**config.mk**
```make
export PLATFORM = ihp-sg13g2
export DESIGN_NAME = obstacle_field
export DESIGN_NICKNAME = d
export VERILOG_FILES = /design/src/rtl/obstacle_field_pkg.sv /design/src/rtl/obstacle_field_lfsr.sv /design/src/rtl/obstacle_field.sv
export SDC_FILE = /design/constraint.sdc
export NUM_CORES = 1
export LEC_CHECK = 0
export BUFFER_PORTS_ARGS = -buffer_cell sg13g2_buf_4
export CELL_PAD_IN_SITES_DETAIL_PLACEMENT = 2
export CELL_PAD_IN_SITES_GLOBAL_PLACEMENT = 2
export CORE_MARGIN = 20
export CORE_UTILIZATION = 38
export CTS_CLUSTER_SIZE = 5
export DETAILED_ROUTE_END_ITERATION = 8
export GPL_ROUTABILITY_DRIVEN = 0
export GPL_TIMING_DRIVEN = 0
export PLACE_DENSITY = 0.95
export SLEW_MARGIN = 20
export SYNTH_ARGS = -nofsm -noshare
export SYNTH_HDL_FRONTEND = slang
export SYNTH_SLANG_ARGS = --single-unit
```
**constraint.sdc**
```tcl
create_clock -name clk_pix -period 3.56 [get_ports clk_pix]
set_input_delay 0.712 -clock clk_pix [delete_from_list [all_inputs] [get_ports clk_pix]]
set_output_delay 0.712 -clock clk_pix [all_outputs]
set_load 0.01 [all_outputs]
```
**src/rtl/obstacle_field_pkg.sv**
```systemverilog
// Shared types and defaults for the obstacle field manager.
package obstacle_pkg;

    typedef enum logic {
        IDLE,
        SWEEP
    } sweep_state_t;

    // x^16 + x^14 + x^13 + x^11 + 1, as a mask over state bits 15,13,12,10
    localparam logic [15:0] LFSR_TAPS = 16'hB400;

    localparam int DEF_N_OBST    = 10;
    localparam int DEF_CORDW     = 16;
    localparam int DEF_H_RES     = 640;
    localparam int DEF_V_RES     = 480;
    localparam int DEF_SPACING_X = 50;
    localparam int DEF_SPACING_Y = 30;

endpackage

```
**src/rtl/obstacle_field_lfsr.sv**
```systemverilog
// 16-bit Fibonacci LFSR that free-runs on every pixel clock.
module lfsr16
    import obstacle_pkg::*;
#(
    parameter logic [15:0] SEED = 16'hACE1
) (
    input  logic        clk_pix,
    input  logic        reset_n,
    output logic [15:0] state
);

    always_ff @(posedge clk_pix or negedge reset_n) begin
        if (!reset_n) begin
            state <= SEED;
        end else begin
            state <= {state[14:0], ^(state & LFSR_TAPS)};
        end
    end

endmodule

```
**src/rtl/obstacle_field.sv**
```systemverilog
// Manager for N falling obstacles: per-frame position sweep plus frame-latched collisions.
// Define OBSTACLE_FIELD_RAND_RESPAWN_EN to respawn obstacles at an LFSR-chosen x.
module obstacle_field
    import obstacle_pkg::*;
#(
    parameter int          N_OBST    = DEF_N_OBST,
    parameter int          CORDW     = DEF_CORDW,
    parameter int          H_RES     = DEF_H_RES,
    parameter int          V_RES     = DEF_V_RES,
    parameter int          SPACING_X = DEF_SPACING_X,
    parameter int          SPACING_Y = DEF_SPACING_Y,
    parameter int          STEP_X    = 1,
    parameter int          STEP_Y    = 3,
    parameter logic [15:0] LFSR_SEED = 16'hACE1
) (
    input  logic                    clk_pix,
    input  logic                    reset_n,
    input  logic                    en,
    input  logic                    frame,
    input  logic                    de,
    input  logic                    ship_drawing,
    input  logic [N_OBST-1:0]       obst_drawing,
    output logic [N_OBST*CORDW-1:0] obst_x,
    output logic [N_OBST*CORDW-1:0] obst_y,
    output logic                    busy,
    output logic [N_OBST-1:0]       hit_mask,
    output logic                    collision,
    output logic [7:0]              hit_count
);

    localparam int IDXW = (N_OBST > 1) ? $clog2(N_OBST) : 1;
    localparam int CW1  = CORDW + 1;

    if ((N_OBST < 1) || (N_OBST > 32) || ((N_OBST - 1) * SPACING_X >= H_RES) ||
        ((N_OBST - 1) * SPACING_Y >= V_RES) || (STEP_X >= H_RES) ||
        (STEP_Y >= V_RES) || (LFSR_SEED == 16'h0000)) begin : g_bad_params
        $error("obstacle_field: illegal parameter combination");
    end

    sweep_state_t      state, state_n;
    logic [IDXW-1:0]   idx, idx_n;
    logic [CORDW-1:0]  pos_x [N_OBST];
    logic [CORDW-1:0]  pos_y [N_OBST];
    logic [CW1-1:0]    nx, ny, nx_wrap;
    logic [CORDW-1:0]  new_x, new_y, spawn_x;
    logic [N_OBST-1:0] acc, hits, frame_hits;

`ifdef OBSTACLE_FIELD_RAND_RESPAWN_EN
    localparam int RW = $clog2(H_RES);

    logic [15:0]    lfsr_state;
    logic [CW1-1:0] rnd;

    lfsr16 #(.SEED(LFSR_SEED)) u_lfsr (
        .clk_pix (clk_pix),
        .reset_n (reset_n),
        .state   (lfsr_state)
    );

    // Fold the raw value back into the visible width with a single subtraction.
    always_comb begin
        rnd     = CW1'(lfsr_state[RW-1:0]);
        spawn_x = (rnd >= CW1'(H_RES)) ? CORDW'(rnd - CW1'(H_RES)) : CORDW'(rnd);
    end
`else
    always_comb begin
        spawn_x = CORDW'(int'(idx) * SPACING_X);
    end
`endif

    always_ff @(posedge clk_pix or negedge reset_n) begin
        if (!reset_n) begin
            state <= IDLE;
            idx   <= '0;
        end else begin
            state <= state_n;
            idx   <= idx_n;
        end
    end

    always_comb begin
        state_n = state;
        idx_n   = idx;
        case (state)
            IDLE: begin
                if (frame && en) begin
                    state_n = SWEEP;
                    idx_n   = '0;
                end
            end
            SWEEP: begin
                if (idx == IDXW'(N_OBST - 1)) begin
                    state_n = IDLE;
                    idx_n   = '0;
                end else begin
                    idx_n = idx + IDXW'(1);
                end
            end
            default: begin
                state_n = IDLE;
                idx_n   = '0;
            end
        endcase
    end

    assign busy = (state == SWEEP);

    // One extra bit of headroom so the edge tests cannot overflow.
    always_comb begin
        nx      = CW1'(pos_x[idx]) + CW1'(STEP_X);
        ny      = CW1'(pos_y[idx]) + CW1'(STEP_Y);
        nx_wrap = nx - CW1'(H_RES);
        if (ny >= CW1'(V_RES)) begin
            new_y = '0;
            new_x = spawn_x;
        end else begin
            new_y = CORDW'(ny);
            new_x = (nx >= CW1'(H_RES)) ? CORDW'(nx_wrap) : CORDW'(nx);
        end
    end

    always_ff @(posedge clk_pix or negedge reset_n) begin
        if (!reset_n) begin
            for (int i = 0; i < N_OBST; i++) begin
                pos_x[i] <= CORDW'(i * SPACING_X);
                pos_y[i] <= CORDW'(i * SPACING_Y);
            end
        end else if (state == SWEEP) begin
            pos_x[idx] <= new_x;
            pos_y[idx] <= new_y;
        end
    end

    for (genvar g = 0; g < N_OBST; g++) begin : g_flatten
        assign obst_x[g*CORDW +: CORDW] = pos_x[g];
        assign obst_y[g*CORDW +: CORDW] = pos_y[g];
    end

    assign hits       = {N_OBST{en && de && ship_drawing}} & obst_drawing;
    assign frame_hits = acc | hits;

    // Hits landing in the frame cycle itself still belong to the frame being closed.
    always_ff @(posedge clk_pix or negedge reset_n) begin
        if (!reset_n) begin
            acc       <= '0;
            hit_mask  <= '0;
            collision <= 1'b0;
            hit_count <= '0;
        end else if (frame) begin
            acc       <= '0;
            hit_mask  <= frame_hits;
            collision <= |frame_hits;
            if ((|frame_hits) && !collision && (hit_count != 8'hFF)) begin
                hit_count <= hit_count + 8'd1;
            end
        end else begin
            acc <= frame_hits;
        end
    end

endmodule

```
==> results of run 1 <==
## cell usage in the layout, fill, tap and decap left out, drive strengths merged, types with 15 or more instances in the layout
master,n
mux2,117
a221oi,26
nor2,47
nor3,16
nand3,37
inv,80
buf,740
a21oi,51
tielo,70
nand2b,38
xnor2,16
dfrbpq,284
a22oi,32
nand2,285
nor2b,15
o21ai,249
## critical path: cells and delay by family, from the launching register on
kind / cells / cell delay, ns
AND/OR/NAND/NOR: 4 / 0.48
flip-flops: 1 / 0.19
buffers and inverters: 11 / 1.95
multiplexers: 1 / 0.25
AO/OA/AOI/OAI: 2 / 0.47
## final cells by class
type	instances	area (sq um)	share of cell area, %
Buffer	211	1930	5.35
Timing Repair Buffer	448	5450	15.1
Inverter	79	435	1.20
Multi-Input combinational cell	1013	10200	28.4
Sequential cell	284	13900	38.5
Clock inverter	1	5.44	0.0151
Clock buffer	81	3650	10.1
Tie cell	70	508	1.41
## state kept, by name, indices dropped and copies added, names as in the netlist
signal     count
hit_count      8
obst_x       160
obst_y        90
acc           10
busy           1
hit_mask      10
collision      1
idx            4
## per-stage QoR
step / worst slack (ns) / utilization [%] / area, sq um
after global routing: -0.0693 / 52.6 / 36100
final: 0.0326 / 52.6 / 36100
after floorplan: 1.61 / - / 27000
after global placement: 0.657 / 45.3 / 31100
after CTS: 0.0175 / 52.4 / 36000
after detailed placement: -0.622 / 46.9 / 32200
## metal layers
layer,up-vias,GRT usage [%]
Metal1,6651,-
Metal2,8518,42.2
Metal3,1461,24.9
Metal4,99,4.19
Metal5,-,0.390
## cells by family after synthesis
logic type	Yosys count	share of synthesized area [%]
multiplexers	117	8.01
buffers and inverters	290	8.94
XOR/XNOR	23	1.26
AND/OR/NAND/NOR	505	15.7
other	1	0.0274
flip-flops	284	52.5
AO/OA/AOI/OAI	368	13.5
## power by group through the flow
stage                     clock [uW]  combinational (uW)  sequential, uW
after floorplan                    0                4330            6750
after global placement             0                8000            6820
after detailed placement           0                8820            6870
after CTS                       4620                9460            6920
after global routing            4760               10300            7040
final                           4680               10000            6970
## worst min-delay path by stage
stage | from | cells after the start | to
after floorplan | obst_x[71] | 2 | obst_x[71]
after global placement | obst_y[147] | 2 | obst_y[147]
after detailed placement | obst_y[34] | 2 | obst_y[34]
after CTS | obst_x[150] | 2 | obst_x[150]
after global routing | obst_x[150] | 2 | obst_x[150]
final | obst_x[150] | 2 | obst_x[150]
## repair_timing
| item | 4_1_cts | 5_1_grt |
|---|---|---|
| setup buffers | 10 | 4 |
| pin swaps | 3 | 2 |
| cloned | 0 | 0 |
| endpoints found under the setup margin | 242 | 152 |
| hold buffers | 0 | 0 |
| resized for setup | 19 | 27 |
==> flow_metrics.env, run 1 <==
export IMPL_worstPathMaxFanout=8
export IMPL_synth_area_sq_um=26500
export IMPL_drive_above_1_share_pct=22.2
export IMPL_fillers=4107
export IMPL_nets=2197
export IMPL_max_freq_mhz=283
export IMPL_dp_hpwl_um=87800
export IMPL_p_comb_share_pct=46.2
export IMPL_rrSetupSlack_ns=0.03
export IMPL_post_route_min_period_ns=3.53
export IMPL_cp_slowest_cell="buf_1"
export IMPL_metal2Wirelength_um=60000
export IMPL_power_frac_seq_pct=32.2
export IMPL_path_clk_slew_ns=0.03
export IMPL_dp_cells=2091
export IMPL_io_pins=356
export IMPL_r2r_end="obst_x[23]"
export IMPL_cp_start_kind="flip-flop"
export IMPL_finalSetupViolCount=0
export IMPL_dieHeight_um=304
export IMPL_cts_path_max_buffers=3
export IMPL_drv_cap=0
export IMPL_fin_setup_tns_ns=0
export IMPL_switching_share_pct=39.9
export IMPL_cpPeakStageDelay_ns=0.31
export IMPL_synth_cells=1588
export IMPL_dr_max_layer_used="Metal5"
export IMPL_p_sw_uw=8650
export IMPL_hp_class="reg -> reg"
export IMPL_cts_root_buf="buf_8"
export IMPL_critPathCapture="obst_x[23]"
export IMPL_vias_per_cell=7.65
export IMPL_ys_ff_latch=284
export IMPL_cp_arrival_ns=3.76
export IMPL_violations="fanout limit"
export IMPL_gr_total_overflow=0
export IMPL_postRouteAntennaNets=0
export IMPL_via_count=16729
export IMPL_clk_latency_ns=0.41
export IMPL_power_uw=21700
export IMPL_grt_pass1_vias=16044
export IMPL_clkSinkCount=284
export IMPL_r2r_cells=18
export IMPL_post_route_period_util_pct=99.1
export IMPL_tap_cells=0
export IMPL_synth_top_area_share_pct=52.5
export IMPL_cp_cell_sequence="buf_8 -> inv_2 -> buf_1 -> buf_2 -> buf_2 -> mux2_1 -> a221oi_1 -> nand2_2 -> and3_1 -> buf_1 -> nand2_1 -> buf_4 -> buf_4 -> buf_2 -> buf_2 -> buf_2 -> nand2_1 -> o21ai_1"
export IMPL_layout_cells_non_filler=2187
export IMPL_port_buffers=284
export IMPL_cts_buffers=74
export IMPL_status="finished with violations"
export IMPL_antenna_cells=0
export IMPL_grt_max_degree=17
export IMPL_rows=69
export IMPL_dieArea_sq_um=92400
export IMPL_wl_um=129000
export IMPL_crit_path_end_kind="flip-flop"
export IMPL_synth_common_cells="285 x nand2_1, 284 x dfrbpq_1, 249 x o21ai_1"
export IMPL_core_sq_um=68700
export IMPL_grt_use_total_pct=17.4
export IMPL_antenna_found_initial=0
export IMPL_area_growth_pct=36.4
export IMPL_ir_drop_v=0.0142
export IMPL_synth_seq_area_share_pct=52.5
export IMPL_worst_pin_slew_ns=1.54
export IMPL_avgSynthCellArea_sq_um=16.7
export IMPL_wl_metal3_um=51500
export IMPL_yosys_warnings=1
export IMPL_reg2reg_from="idx[1]"
export IMPL_skew_ns=0.0145
export IMPL_dieWidth_um=304
export IMPL_power_leakage_uw=2.32
export IMPL_synth_area_top_cells="dfrbpq_1 53%, o21ai_1 8.5%, mux2_1 8.0%"
export IMPL_synth_most_common_cell="nand2_1"
export IMPL_max_slew_margin_rel_pct=38.5
export IMPL_finalMaxSlewViolations=0
export IMPL_required_ns=3.80
export IMPL_crit_start="idx[1]"
export IMPL_drtPass1Iterations=5
export IMPL_fin_hold_ws_ns=0.293
export IMPL_ys_types=37
export IMPL_p_int_uw=13000
export IMPL_hold_viol_final=0
export IMPL_htree_levels=4
export IMPL_grt_pass1_wl_um=171000
export IMPL_drc=0
export IMPL_synth_ff_type="dfrbpq_1"
export IMPL_drt_iter0_drc=1964
export IMPL_wire_per_inst_um=58.8
export IMPL_cp_common_cell="buf_2"
export IMPL_synth_top_cell_by_area="dfrbpq_1"
export IMPL_metal4_length_um=16000
export IMPL_drv_fanout=1
export IMPL_cts_tree="built"
export IMPL_power_density_nw_per_um2=599
export IMPL_pwr_share_clk_pct=21.6
export IMPL_criticalPathCategory="reg -> reg"
export IMPL_start_util_pct=38.5
Note: power is estimated with default switching activity, not from simulation.
==> inputs of run 2 (changes only) <==
--- a/config.mk
+++ b/config.mk
@@ -6,6 +6,7 @@
 export NUM_CORES = 1
 export LEC_CHECK = 0
 export BUFFER_PORTS_ARGS = -buffer_cell sg13g2_buf_4
+export CAP_MARGIN = 20
 export CELL_PAD_IN_SITES_DETAIL_PLACEMENT = 2
 export CELL_PAD_IN_SITES_GLOBAL_PLACEMENT = 2
 export CORE_MARGIN = 20
@@ -15,6 +16,7 @@
 export GPL_ROUTABILITY_DRIVEN = 0
 export GPL_TIMING_DRIVEN = 0
 export PLACE_DENSITY = 0.95
+export SETUP_SLACK_MARGIN = 0.15
 export SLEW_MARGIN = 20
 export SYNTH_ARGS = -nofsm -noshare
 export SYNTH_HDL_FRONTEND = slang
==> flow_metrics.env, run 2 (same netlist as run 1, synthesis figures left out) <==
export IMPL_hold_end="obst_x[150]"
export IMPL_gr_total_overflow=0
export IMPL_layout_cells_non_filler=2190
export IMPL_drive_above_1_share_pct=22.4
export IMPL_power_frac_seq_pct=32.2
export IMPL_path_clk_slew_ns=0.03
export IMPL_most_common_layout_cells="318 x buf_4, 284 x dfrbpq_1, 281 x nand2_1"
export IMPL_min_from="obst_x[150]"
export IMPL_drtPass1Iterations=5
export IMPL_status="finished with violations"
export IMPL_drt_iter0_drc=1917
export IMPL_cp_slowest_cell="nor3_2"
export IMPL_r2r_end="obst_x[105]"
export IMPL_cp_cell_sequence="buf_4 -> nor2b_1 -> buf_4 -> buf_2 -> and2_1 -> buf_4 -> buf_2 -> a22oi_1 -> and4_1 -> buf_1 -> nor3_2 -> a21o_1 -> buf_2 -> nand2_1 -> buf_4 -> buf_4 -> buf_4 -> o21ai_1 -> buf_2 -> buf_2 -> o21ai_1"
export IMPL_worst_pin_slew_ns=1.55
export IMPL_drv_fanout=1
export IMPL_post_route_min_period_ns=3.42
export IMPL_ir_drop_v=0.0109
export IMPL_fin_ws_ns=0.143
export IMPL_dieArea_sq_um=92400
export IMPL_drv_cap=0
export IMPL_worstPathMaxFanout=8
export IMPL_crit_path_end_kind="flip-flop"
export IMPL_fin_setup_tns_ns=0
export IMPL_criticalPathCategory="reg -> reg"
export IMPL_reg2reg_from="idx[0]"
export IMPL_power_leakage_uw=2.32
export IMPL_fillers=4103
export IMPL_grt_use_total_pct=17.4
export IMPL_max_slew_margin_rel_pct=38.3
export IMPL_power_density_nw_per_um2=598
export IMPL_dp_slack_ns=-0.622
export IMPL_metal4_length_um=17000
export IMPL_grt_max_degree=17
export IMPL_postRouteAntennaNets=0
export IMPL_metal2Wirelength_um=59400
export IMPL_violations="fanout limit"
export IMPL_via_count=16736
export IMPL_htree_levels=4
export IMPL_design_area_sq_um=36200
export IMPL_cpPeakStageDelay_ns=0.23
export IMPL_rrSetupSlack_ns=0.14
export IMPL_tap_cells=0
export IMPL_port_buffers=284
export IMPL_hold_buffers=0
export IMPL_grt_pass1_vias=16044
export IMPL_cts_buffers=74
export IMPL_area_growth_pct=36.7
export IMPL_rows=69
export IMPL_final_common_cell="buf_4"
export IMPL_crit_start="idx[0]"
export IMPL_dieWidth_um=304
export IMPL_p_sw_uw=8600
export IMPL_regArea_sq_um=13900
export IMPL_wl_um=129000
export IMPL_cp_common_cell="buf_4"
export IMPL_hp_class="reg -> reg"
export IMPL_wire_per_inst_um=58.8
export IMPL_clkSinkCount=284
export IMPL_dp_hpwl_um=87800
export IMPL_cts_root_buf="buf_8"
export IMPL_largest_register_ff_count=160
export IMPL_max_freq_mhz=293
export IMPL_holdPathStages=2
export IMPL_antenna_cells=0
export IMPL_multiInputGateArea_sq_um=10200
export IMPL_dieHeight_um=304
export IMPL_cts_tree="built"
export IMPL_required_ns=3.82
export IMPL_r2r_cells=21
export IMPL_finalSetupViolCount=0
export IMPL_core_sq_um=68700
export IMPL_switching_share_pct=39.7
export IMPL_clk_latency_ns=0.41
export IMPL_cts_path_max_buffers=3
export IMPL_antenna_found_initial=0
export IMPL_p_comb_share_pct=46.2
export IMPL_hold_viol_final=0
export IMPL_p_int_uw=13000
export IMPL_cp_arrival_ns=3.68
export IMPL_grt_pass1_wl_um=171000
export IMPL_start_util_pct=38.5
export IMPL_io_pins=356
export IMPL_cp_start_kind="flip-flop"
export IMPL_dp_cells=2091
export IMPL_drc=0
export IMPL_finalMaxSlewViolations=0
export IMPL_nets=2200
export IMPL_vias_per_cell=7.64
export IMPL_rsz0062_at_grt="no"
export IMPL_wl_metal3_um=50900
export IMPL_pwr_share_clk_pct=21.6
export IMPL_skew_ns=0.0160
export IMPL_post_dp_cell_area_sq_um=32200
export IMPL_post_route_period_util_pct=96.0
## run 2: metal layers
metal	track usage (%)	share of wire, %	up-vias
Metal3	24.9	39	1473
Metal1	-	-	6660
Metal2	42.3	46	8496
Metal4	4.10	13	107
Metal5	0.427	1.2	-
## run 2: final cells by class
type                            instances  share of cell area [%]
Sequential cell                       284                    38.4
Multi-Input combinational cell       1013                    28.3
Timing Repair Buffer                  451                    15.3
Clock buffer                           81                    10.1
Buffer                                211                    5.36
Tie cell                               70                    1.40
Inverter                               79                    1.20
Clock inverter                          1                  0.0150
## run 2: through the flow
step,hold slack (ns),power (uW),utilization [%]
6_report,0.290,21600,52.7
4_1_cts,0.285,21000,52.5
2_1_floorplan,0.262,11100,-
5_1_grt,0.304,22200,52.7
3_5_place_dp,0.278,15700,46.9
3_3_place_gp,0.272,14800,45.3
## run 2: worst max-delay path by stage
stage                        endpoint  slack (ns)  cells after the start
final                     obst_x[105]        0.14                     21
after global routing       obst_x[58]        0.09                     20
after CTS                 obst_x[105]        0.15                     22
after detailed placement   obst_x[94]       -0.62                     19
after global placement     obst_y[51]        0.66                      1
after floorplan            obst_x[74]        1.61                     14
## run 2: power groups by stage
| stage | combinational (uW) | clock [uW] | sequential (uW) |
|---|---|---|---|
| 2_1_floorplan | 4330 | 0 | 6750 |
| 3_3_place_gp | 8000 | 0 | 6820 |
| 3_5_place_dp | 8820 | 0 | 6870 |
| 4_1_cts | 9480 | 4620 | 6920 |
| 5_1_grt | 10400 | 4770 | 7040 |
| 6_report | 10000 | 4680 | 6970 |
## run 2: timing repair
item	in CTS	in global routing
endpoints found under the hold margin	0	0
pin swaps	5	5
setup buffers	10	7
gates resized for setup	31	27
setup endpoints to repair	248	128
## run 2: worst max-delay path, delay by kind of cell, from the launching register on
kind / cells / cell delay, ns
flops: 1 / 0.19
simple gates: 5 / 0.76
buf+inv: 12 / 1.73
compound gates: 4 / 0.56
